===== src/rtl/or_bist_vecgen.sv =====
// Vector index counter for the OR self-test; splits the index into operands a (high) and b (low).
module or_bist_vecgen #(
  parameter int unsigned WIDTH = 4
) (
  input  logic             clk,
  input  logic             rst,
  input  logic             inc_i,
  input  logic             clr_i,
  output logic [WIDTH-1:0] a_o,
  output logic [WIDTH-1:0] b_o,
  output logic             last_o
);
  logic [2*WIDTH-1:0] idx_q, idx_d;

  always_comb begin
    idx_d = idx_q;
    if (clr_i)      idx_d = '0;
    else if (inc_i) idx_d = idx_q + (2*WIDTH)'(1);
  end

  always_ff @(posedge clk or posedge rst) begin
    if (rst) idx_q <= '0;
    else     idx_q <= idx_d;
  end

  assign a_o    = idx_q[2*WIDTH-1:WIDTH];
  assign b_o    = idx_q[WIDTH-1:0];
  assign last_o = &idx_q;
endmodule


===== config.mk =====
export PLATFORM = asap7
export DESIGN_NAME = or_bist_vecgen
export DESIGN_NICKNAME = d
export VERILOG_FILES = /design/src/rtl/or_bist_vecgen.sv
export SDC_FILE = /design/constraint.sdc
export NUM_CORES = 1
export LEC_CHECK = 0
export BUFFER_PORTS_ARGS = -buffer_cell BUFx4_ASAP7_75t_R
export CAP_MARGIN = 30
export CORE_MARGIN = 0.5
export CORE_UTILIZATION = 46
export CORNER = WC
export CTS_CLUSTER_SIZE = 20
export DETAILED_ROUTE_END_ITERATION = 12
export GPL_TIMING_DRIVEN = 0
export PLACE_DENSITY = 0.72
export SKIP_CTS_REPAIR_TIMING = 1
export SYNTH_ARGS = -nofsm -noshare
export SYNTH_HDL_FRONTEND = slang
export SYNTH_SLANG_ARGS = --single-unit

===== constraint.sdc =====
# times in ps, capacitances in fF
create_clock -name clk -period 339 [get_ports clk]
set_input_delay 16.95 -clock clk [delete_from_list [all_inputs] [get_ports clk]]
set_output_delay 16.95 -clock clk [all_outputs]
set_load 2 [all_outputs]

==> flow_metrics.py, run 1 <==
metrics = {
    "clocking": {
        "cts_root_buf": "BUFx2",
        "cts_max_path_buffers": 2,
        "numCtsBuffers": 3,
        "worstSkewPairLatency_ps": 56,
        "cts.htree.levels": 1,
        "clock-sinks": 8,
        "clk_pin_slew_ps": 24,
        "tritoncts": "built",
    },
    "power": {
        "internal_power_mw": 0.0246,
        "fin_total_pwr_mw": 0.0370,
        "vdd_drop_max_mv": 0.855,
        "power_density_nw_per_um2": 3470,
        "clkPwrFrac": 0.387,
        "p_comb_frac": 0.242,
        "p_leak_nw": 133,
        "switching_power_mw": 0.0122,
        "power.share.sequential": 0.371,
        "sw_frac_of_total": 0.331,
    },
    "status": {
        "outcome": "complete, but fails checks",
        "violations": "negative setup slack",
    },
    "die": {
        "rows": 14,
        "dieArea_um2": 25.0,
        "die_w_um": 5,
        "io_pins": 13,
        "start_util": 0.494,
        "die_h_um": 5,
        "coreArea_um2": 14.9,
    },
    "sta": {
        "tightest_slew_ps": 111,
        "relSlewSlack": 0.653,
        "maxSlewViolCount": 0,
        "setup_viol": 1,
        "fin_skew_ps": 3.21,
        "rsz0062_at_grt": "yes",
        "finalHoldViolations": 0,
        "max_freq_mhz": 2800,
        "setup_tns_ps": -17.6,
        "timing.final.crit_period_ps": 357,
        "fin_crit_sh": 1.05,
        "setup_ws_ps": -17.6,
    },
    "drt": {
        "viasPerCell": 5.22,
        "vias": 605,
        "routed_wl_um": 131,
        "ant_nets": 0,
        "drt_iter0_drc": 0,
        "route.detailed.drc": 0,
        "dr_wl_m3_um": 61,
        "m2Wirelength_um": 50,
        "drt_first_pass_iters": 1,
        "wire_per_inst_um": 1.13,
        "dr_wl_m4_um": 13,
    },
    "grt": {
        "m2_usage": 0.150,
        "grt.m4_usage": 0.0301,
        "grt_use_m3": 0.133,
        "grt-ovfl-total": 0,
        "track_usage": 0.0721,
        "grt_pass1_vias": 486,
        "grt_max_degree": 9,
        "busiest_layer": "M2",
        "grt_pass1_wl_um": 198,
    },
    "place": {
        "portBuffers": 10,
        "dpl.hpwl_um": 92.5,
        "place.gp.congestion": 0.534,
    },
    "setup_path": {
        "cp_data_required_time_ps": 322,
        "crit_type": "flop to output pin",
        "cp_max_fo": 4,
        "path_cells": "OR4x2, OR3x1, INVx1, BUFx6f",
        "arrival_ps": 340,
        "critPathCaptureType": "output pin",
        "slowest_delay_ps": 108,
        "critical_path.slowest_cell": "DFFASRHQNx1",
        "cp-start-kind": "flop",
    },
    "final_layout": {
        "largest_registers": "idx_q x8",
        "top_register": "idx_q",
        "largest_reg_flops": 8,
        "area_delta_synth_final_pct": 44.8,
        "drive_above_1_share": 0.443,
        "nets": 94,
        "final_core_util": 0.715,
        "antennaDiodeCount": 0,
    },
    "hold_path": {
        "min_path_type": "input port to flop",
    },
    "flow_run": {
        "max-cap-violations": 0,
    },
    "yosys": {
        "ys_types": 21,
        "synth_cells": 57,
        "ys_seq_elements": 8,
        "yosys_warnings": 1,
        "syn-cell-area_um2": 7.36,
        "yosysSeqAreaShare": 0.412,
        "synth.avg_cell_area_um2": 0.129,
    },
}
## metrics by stage
step | setup slack [ps] | hold WS [ps] | cell area [µm²] | cells
final | -17.6 | 13.9 | 10.7 | 116
after CTS | -55.8 | -7.53 | 9.72 | 105
after global routing | -24.4 | 13.6 | 10.7 | 116
after detailed placement | -8.33 | 55.6 | 9.51 | 102
after floorplan | 9.83 | 15.0 | 7.67 | 64
after global placement | -7.14 | 56.0 | 9.51 | 102
## path summary, 6_finish.rpt
check | from | end | slack, ps | cells past startpoint
min in group asynchronous | rst | idx_q[3] | 22 | 3
worst min-delay path | inc_i | idx_q[1] | 14 | 3
max in group asynchronous | rst | idx_q[6] | 288 | 3
worst max register to register | idx_q[0] | idx_q[3] | 7 | 6
worst max-delay path | idx_q[2] | last_o | -18 | 4
worst min register to register | idx_q[6] | idx_q[6] | 114 | 2
## power by group through the flow
stage / sequential [mW] / clock (mW) / combinational, mW
6_report: 0.0137 / 0.0143 / 0.00894
5_1_grt: 0.0137 / 0.0157 / 0.00933
4_1_cts: 0.0141 / 0.0146 / 0.00632
3_5_place_dp: 0.0144 / 0 / 0.00631
3_3_place_gp: 0.0144 / 0 / 0.00630
2_1_floorplan: 0.0143 / 0 / 0.00472
## worst max-delay path: cells and delay by family, from the launching register on
family | cells | cell delay (ps)
AND/OR/NAND/NOR | 2 | 132
flip-flops | 1 | 108
buffers and inverters | 2 | 43
## synth_stat cells, drive strengths merged
cell type	count	area share
OAI21	3	0.048
NOR3	1	0.022
OR5	2	0.032
NOR2	4	0.048
AND4	1	0.014
XNOR2	1	0.022
AO31	1	0.032
AO21	2	0.024
NAND2	1	0.012
AND2	1	0.012
BUF	4	0.040
OA211	1	0.016
DFFASRHQN	8	0.41
AND5	1	0.016
OR3	3	0.036
OR2	4	0.048
AND3	3	0.036
OR4	2	0.028
OA31	1	0.030
INV	12	0.071
TIEHI	1	0.0059
## per-layer routing
metal / up-vias / share of wire
M1: 241 / -
M4: 9 / 0.099
M5: 0 / 0.046
M7: - / 0
M3: 36 / 0.47
M6: 0 / 0
M2: 319 / 0.38
## cell families after synthesis
family / count (synthesis) / synth area share
xor gates and xnor gates: 1 / 0.0218
DFF: 8 / 0.412
and+or+nand+nor: 23 / 0.301
other: 1 / 0.00594
buffers and inverters: 16 / 0.111
AOI/OAI and AO/OA: 8 / 0.149
## placed cells by master, fill, tap and decap left out, drive strengths merged
| master | synthesis | final |
|---|---|---|
| AND2 | 1 | 1 |
| AND3 | 3 | 3 |
| AND4 | 1 | 1 |
| AND5 | 1 | 1 |
| AO21 | 2 | 2 |
| AO31 | 1 | 1 |
| BUF | 4 | 28 |
| DFFASRHQN | 8 | 8 |
| INV | 12 | 12 |
| NAND2 | 1 | 1 |
| NOR2 | 4 | 4 |
| NOR3 | 1 | 1 |
| OA211 | 1 | 1 |
| OA31 | 1 | 1 |
| OAI21 | 3 | 3 |
| OR2 | 4 | 4 |
| OR3 | 3 | 3 |
| OR4 | 2 | 2 |
| OR5 | 2 | 2 |
| TIEHI | 1 | 8 |
| XNOR2 | 1 | 1 |
## area by class of cell
cell class / instances / area (µm²)
fill: 88 / 4.24
multi-input combinational: 32 / 3.54
sequential: 8 / 3.03
timing repair buffer: 21 / 1.87
tap: 28 / 0.816
inverter: 12 / 0.525
tie: 8 / 0.350
buffer: 4 / 0.306
clock buffer: 3 / 0.219
Power figures use the tool's default switching activity.
==> run 2, diff against run 1 <==
--- a/config.mk
+++ b/config.mk
@@ -7,13 +7,13 @@
 export LEC_CHECK = 0
 export BUFFER_PORTS_ARGS = -buffer_cell BUFx4_ASAP7_75t_R
 export CAP_MARGIN = 30
-export CORE_MARGIN = 0.5
-export CORE_UTILIZATION = 46
+export CORE_AREA = 0.5 0.5 4.6 4.8
 export CORNER = WC
 export CTS_CLUSTER_SIZE = 20
 export DETAILED_ROUTE_END_ITERATION = 12
+export DIE_AREA = 0 0 5.1 5.3
 export GPL_TIMING_DRIVEN = 0
-export PLACE_DENSITY = 0.72
+export PLACE_DENSITY = 0.68
 export SKIP_CTS_REPAIR_TIMING = 1
 export SYNTH_ARGS = -nofsm -noshare
 export SYNTH_HDL_FRONTEND = slang
==> constraint.sdc (replaced) <==
# times in ps, capacitances in fF
create_clock -name clk -period 430 [get_ports clk]
set_input_delay 21.5 -clock clk [delete_from_list [all_inputs] [get_ports clk]]
set_output_delay 21.5 -clock clk [all_outputs]
set_load 2 [all_outputs]
==> run 2 against run 1 <==
  * The run now ends clean
  * Combinational power is 41% lower
  * Clock power is 22% lower
  * Final area is 6.8% lower
  * Utilization is 11 points lower
  * Sequential share of layout area is 2.1 points higher
  * Largest power group unchanged
==> flow_metrics.py, run 2 (synthesized netlist as in run 1, its figures left out) <==
metrics = {
    "status": {
        "outcome": "finished clean",
    },
    "clocking": {
        "cts.htree.levels": 1,
        "cts_max_path_buffers": 2,
        "clock-sinks": 8,
        "worstSkewPairLatency_ps": 55,
        "clk_pin_slew_ps": 25,
        "numCtsBuffers": 3,
        "tritoncts": "built",
        "cts_root_buf": "BUFx2",
    },
    "setup_path": {
        "critPathCapture": "last_o",
        "cp_max_fo": 7,
        "reg2reg_to": "idx_q[6]",
        "r2r-start": "idx_q[0]",
        "r2r_slack_ps": 83,
        "cp_data_required_time_ps": 409,
        "crit_start": "idx_q[0]",
        "r2r_cells": 3,
        "critPathCaptureType": "output pin",
        "arrival_ps": 377,
        "crit_type": "flop to output pin",
        "cp-start-kind": "flop",
    },
    "flow_run": {
        "max-cap-violations": 0,
    },
    "sta": {
        "fin_hold_ws_ps": 17.3,
        "rsz0062_at_grt": "no",
        "timing.final.crit_period_ps": 398,
        "maxSlewViolCount": 0,
        "setup_viol": 0,
        "fin_skew_ps": 4.06,
        "max_freq_mhz": 2510,
        "fin_crit_sh": 0.926,
        "tightest_slew_ps": 107,
        "setup_ws_ps": 31.7,
        "finalHoldViolations": 0,
        "relSlewSlack": 0.664,
        "setup_tns_ps": 0,
    },
    "grt": {
        "grt_pass1_wl_um": 216,
        "grt_pass1_vias": 533,
        "grt_max_degree": 9,
        "track_usage": 0.0695,
        "grt-ovfl-total": 0,
    },
    "place": {
        "portBuffers": 10,
        "place_area_um2": 9.56,
        "pre_cts_ws_ps": 82.9,
        "dpl.cell_count": 104,
        "place.gp.congestion": 0.506,
        "dpl.hpwl_um": 95.4,
    },
    "die": {
        "die_w_um": 5.10,
        "start_util": 0.449,
        "dieArea_um2": 27.0,
        "coreArea_um2": 16.4,
        "rows": 15,
        "die_h_um": 5.30,
        "io_pins": 13,
    },
    "power": {
        "fin_total_pwr_mw": 0.0276,
        "power_density_nw_per_um2": 2780,
        "p_leak_nw": 117,
        "vdd_drop_max_mv": 0.975,
    },
    "final_layout": {
        "area_delta_synth_final_pct": 34.8,
        "largest_reg_flops": 8,
        "largest_registers": "idx_q x8",
        "final_area_um2": 9.93,
        "mostFrequentLayoutCell": "INVx1",
        "final_core_util": 0.605,
        "multi_input_area_um2": 3.47,
        "n_fill_cell": 105,
        "stdcell_count": 109,
        "top_register": "idx_q",
        "final_cell_mix": "INVx1, BUFx4, BUFx2",
        "drive_above_1_share": 0.354,
        "antennaDiodeCount": 0,
        "regArea_um2": 3.03,
        "nets": 85,
    },
    "drt": {
        "vias": 571,
        "routed_wl_um": 125,
        "route.detailed.drc": 0,
        "wire_per_inst_um": 1.15,
        "viasPerCell": 5.24,
        "drt_iter0_drc": 5,
        "ant_nets": 0,
        "drt_first_pass_iters": 3,
    },
    "hold_path": {
        "min_path_type": "input port to flop",
    },
}
==> run 2: cell count changes in the layout (fill, tap and decap cells not counted) <==
cell,previous run,this run
BUFx3,1,0
OR4x2,1,0
NOR2x2,1,0
BUFx2,17,9
NOR2x1,3,4
BUFx4,9,10
BUFx6f,1,0
OR4x1,1,2
==> run 2: cell type report <==
type | count | area share
plain buffers | 4 | 0.0294
clock buffers | 3 | 0.0220
inverters | 12 | 0.0529
multi-input cells | 32 | 0.349
flip-flops and latches | 8 | 0.305
well taps | 30 | 0.0881
tie cells | 8 | 0.0352
repair buffers | 12 | 0.117
==> run 2: worst max-delay path: stages, from the launching register on <==
cell and delay, ps:
DFFASRHQNx1 121, OR4x1 97, OR3x1 55, INVx1 14
BUFx4 35
==> run 2: metal layers <==
metal / global-route usage / vias to the layer above / routed length (µm)
M6: 0 / 0 / 0
M3: 0.114 / 35 / 58
M1: - / 223 / -
M7: 0 / - / 0
M2: 0.161 / 306 / 49
M5: 0.0399 / 0 / 5
M4: 0.0354 / 7 / 12
==> run 2: how the worst min path moves through the flow <==
| stage | cells after the start | end | from | slack [ps] |
|---|---|---|---|---|
| detailed placement | 2 | idx_q[5] | clr_i | 61 |
| global route | 3 | idx_q[1] | inc_i | 17 |
| finish | 3 | idx_q[1] | inc_i | 17 |
| floorplan | 1 | idx_q[0] | rst | 20 |
| CTS | 2 | idx_q[5] | clr_i | -2 |
| global placement | 2 | idx_q[5] | clr_i | 60 |
==> run 2: report_power, final <==
part	leakage (nW)	internal [mW]	total, mW	switching, mW
Sequential	14.9	0.0105	0.0111	0.000644
Clock	2.83	0.00554	0.0112	0.00566
Combinational	99.0	0.00235	0.00524	0.00279
Total	117	0.0184	0.0276	0.00909
==> run 3, diff against run 2 <==
--- a/config.mk
+++ b/config.mk
@@ -5,15 +5,17 @@
 export SDC_FILE = /design/constraint.sdc
 export NUM_CORES = 1
 export LEC_CHECK = 0
+export ABC_AREA = 1
 export BUFFER_PORTS_ARGS = -buffer_cell BUFx4_ASAP7_75t_R
 export CAP_MARGIN = 30
-export CORE_AREA = 0.5 0.5 4.6 4.8
+export CORE_MARGIN = 0.5
+export CORE_UTILIZATION = 48
 export CORNER = WC
 export CTS_CLUSTER_SIZE = 20
 export DETAILED_ROUTE_END_ITERATION = 12
-export DIE_AREA = 0 0 5.1 5.3
 export GPL_TIMING_DRIVEN = 0
-export PLACE_DENSITY = 0.68
+export MAX_ROUTING_LAYER = M5
+export PLACE_DENSITY = 0.71
 export SKIP_CTS_REPAIR_TIMING = 1
 export SYNTH_ARGS = -nofsm -noshare
 export SYNTH_HDL_FRONTEND = slang
==> run 3 against run 2 <==
  * The run now ends with negative hold slack unresolved
  * Die area shrank 0.35%
  * Total power grew 5.5%
  * Critical path depth grew 1
  * First-iteration DRC count grew 100%
  * Sequential cell count is the same
  * Sequential power is essentially flat
  * Global-route usage grew 1.6 points
  * Clock power is essentially flat
  * Clock skew shrank 0.96 ps
  * Critical endpoint unchanged
==> flow_metrics.py, run 3 <==
metrics = {
    "yosys": {
        "yosysSeqAreaShare": 0.360,
        "ys_seq_elements": 8,
        "yosys_warnings": 1,
        "synth.avg_cell_area_um2": 0.143,
        "syn-cell-area_um2": 8.43,
        "synth_top_area_frac": 0.360,
        "async_flop_share": 1.00,
        "post-synth-top-count-cell": "NOR2x2",
        "synth.largest_area_cell": "DFFASRHQNx1",
        "ys_types": 21,
        "synthTopCellsByCount": "NOR2x2, DFFASRHQNx1, INVx1, NOR2x1, OAI21x1",
        "synth.area.top_cells": "DFFASRHQNx1, NOR2x2, OAI21x1",
        "ys.flop_type": "DFFASRHQNx1",
        "synth_cells": 59,
    },
    "power": {
        "power_density_nw_per_um2": 2620,
        "fin_total_pwr_mw": 0.0291,
        "switching_power_mw": 0.0104,
        "sw_frac_of_total": 0.356,
        "p_comb_frac": 0.224,
        "internal_power_mw": 0.0186,
        "power.share.sequential": 0.391,
        "p_leak_nw": 125,
        "vdd_drop_max_mv": 0.675,
        "clkPwrFrac": 0.385,
    },
    "clocking": {
        "clk_pin_slew_ps": 24,
        "cts_root_buf": "BUFx2",
        "worstSkewPairLatency_ps": 55,
        "numCtsBuffers": 3,
        "tritoncts": "built",
        "cts_max_path_buffers": 2,
        "cts.htree.levels": 1,
        "clock-sinks": 8,
    },
    "setup_path": {
        "r2r-start": "idx_q[0]",
        "cp_data_required_time_ps": 409,
        "cp_max_fo": 4,
        "arrival_ps": 360,
        "crit_type": "flop to output pin",
        "critPathCaptureType": "output pin",
        "cp-start-kind": "flop",
        "crit_start": "idx_q[0]",
    },
    "final_layout": {
        "area_delta_synth_final_pct": 32.0,
        "final_area_um2": 11.1,
        "stdcell_count": 112,
        "top_register": "idx_q",
        "mostFrequentLayoutCell": "BUFx4",
        "nets": 88,
        "drive_above_1_share": 0.439,
        "largest_reg_flops": 8,
        "antennaDiodeCount": 0,
        "largest_registers": "idx_q x8",
        "final_cell_mix": "BUFx4, NOR2x2, DFFASRHQNx1, TIEHIx1, INVx1",
        "final_core_util": 0.669,
    },
    "place": {
        "dpl.hpwl_um": 94,
        "place_area_um2": 10.8,
        "portBuffers": 12,
        "place.gp.congestion": 0.511,
        "pre_cts_ws_ps": 111,
        "dpl.cell_count": 108,
    },
    "sta": {
        "timing.final.crit_period_ps": 382,
        "rsz0062_at_grt": "no",
        "fin_crit_sh": 0.888,
        "relSlewSlack": 0.661,
        "tightest_slew_ps": 109,
        "fin_skew_ps": 3.10,
        "finalHoldViolations": 6,
        "fin_hold_ws_ps": -0.823,
        "maxSlewViolCount": 0,
        "setup_ws_ps": 48.1,
        "max_freq_mhz": 2620,
        "setup_viol": 0,
        "setup_tns_ps": 0,
    },
    "grt": {
        "m2_usage": 0.152,
        "grt_max_degree": 9,
        "grt.m4_usage": 0.0269,
        "grt_pass1_vias": 555,
        "grt_use_m3": 0.116,
        "track_usage": 0.0855,
        "grt-ovfl-total": 0,
        "busiest_layer": "M2",
        "grt_pass1_wl_um": 221,
    },
    "drt": {
        "route.detailed.drc": 0,
        "routed_wl_um": 112,
        "ant_nets": 0,
        "vias": 521,
        "viasPerCell": 4.65,
        "drt_iter0_drc": 10,
        "drt_first_pass_iters": 2,
        "wire_per_inst_um": 1.00,
    },
    "die": {
        "dieArea_um2": 26.9,
        "start_util": 0.507,
        "rows": 15,
        "coreArea_um2": 16.6,
        "die_h_um": 5.19,
        "die_w_um": 5.19,
        "io_pins": 13,
    },
    "status": {
        "violations": "negative hold slack",
        "outcome": "complete, but fails checks",
    },
    "hold_path": {
        "min_path_type": "input port to async pin",
    },
    "flow_run": {
        "max-cap-violations": 0,
    },
}
[run 3: cell count changes in the layout (fill, tap and decap cells not counted), sizes merged, moves of 3 or more]
cell   previous run  this run
NOR2              4        15
NAND2             1         5
OR2               4         0
AOI21             0         3
BUF              19        16
OR3               3         0
[run 3: final cells by class]
type	instances	area, µm²
timing repair buffer	13	1.30
tap	30	0.875
inverter	13	0.744
clock buffer	3	0.219
tie	8	0.350
fill	100	5.50
sequential	8	3.03
multi-input combinational	37	4.61
[run 3: cell families (layout without fill, tap and decap cells)]
logic type | Yosys count | count (layout) | synth area share
other | 1 | 8 | 0.00519
buffers and inverters | 13 | 29 | 0.0882
DFF | 8 | 8 | 0.360
AOI/OAI and AO/OA | 10 | 10 | 0.133
and+or+nand+nor | 27 | 27 | 0.413
[run 3: final timing paths]
path	cells after the start	endpoint	slack [ps]
max reg2reg	4	idx_q[5]	126
min reg2reg	3	idx_q[7]	118
min in group clk	3	idx_q[1]	18
max in group asynchronous	2	idx_q[1]	403
max	5	last_o	48
min	2	idx_q[6]	-0.8
[run 3: power by group through the flow]
| stage | clock [mW] | combinational [mW] | sequential (mW) |
|---|---|---|---|
| global placement | 0 | 0.00639 | 0.0116 |
| CTS | 0.0113 | 0.00644 | 0.0114 |
| detailed placement | 0 | 0.00641 | 0.0116 |
| global route | 0.0120 | 0.00691 | 0.0114 |
| floorplan | 0 | 0.00452 | 0.0116 |
| finish | 0.0112 | 0.00651 | 0.0114 |
[run 3: critical path, cell delays in order (launching register included)]
cell and delay [ps]:
DFFASRHQNx1 128, NOR2x2 49, NAND2x1 29, NOR2x1 25, AND2x2 33, BUFx4 40
[run 3: routing by layer]
metal  routed length [µm]  share of wire  up-vias
M2                     45           0.40      265
M5                      3          0.027        0
M1                      -              -      216
M4                      9          0.080       11
M6                      0              0        0
M7                      0              0        -
M3                     54           0.48       29
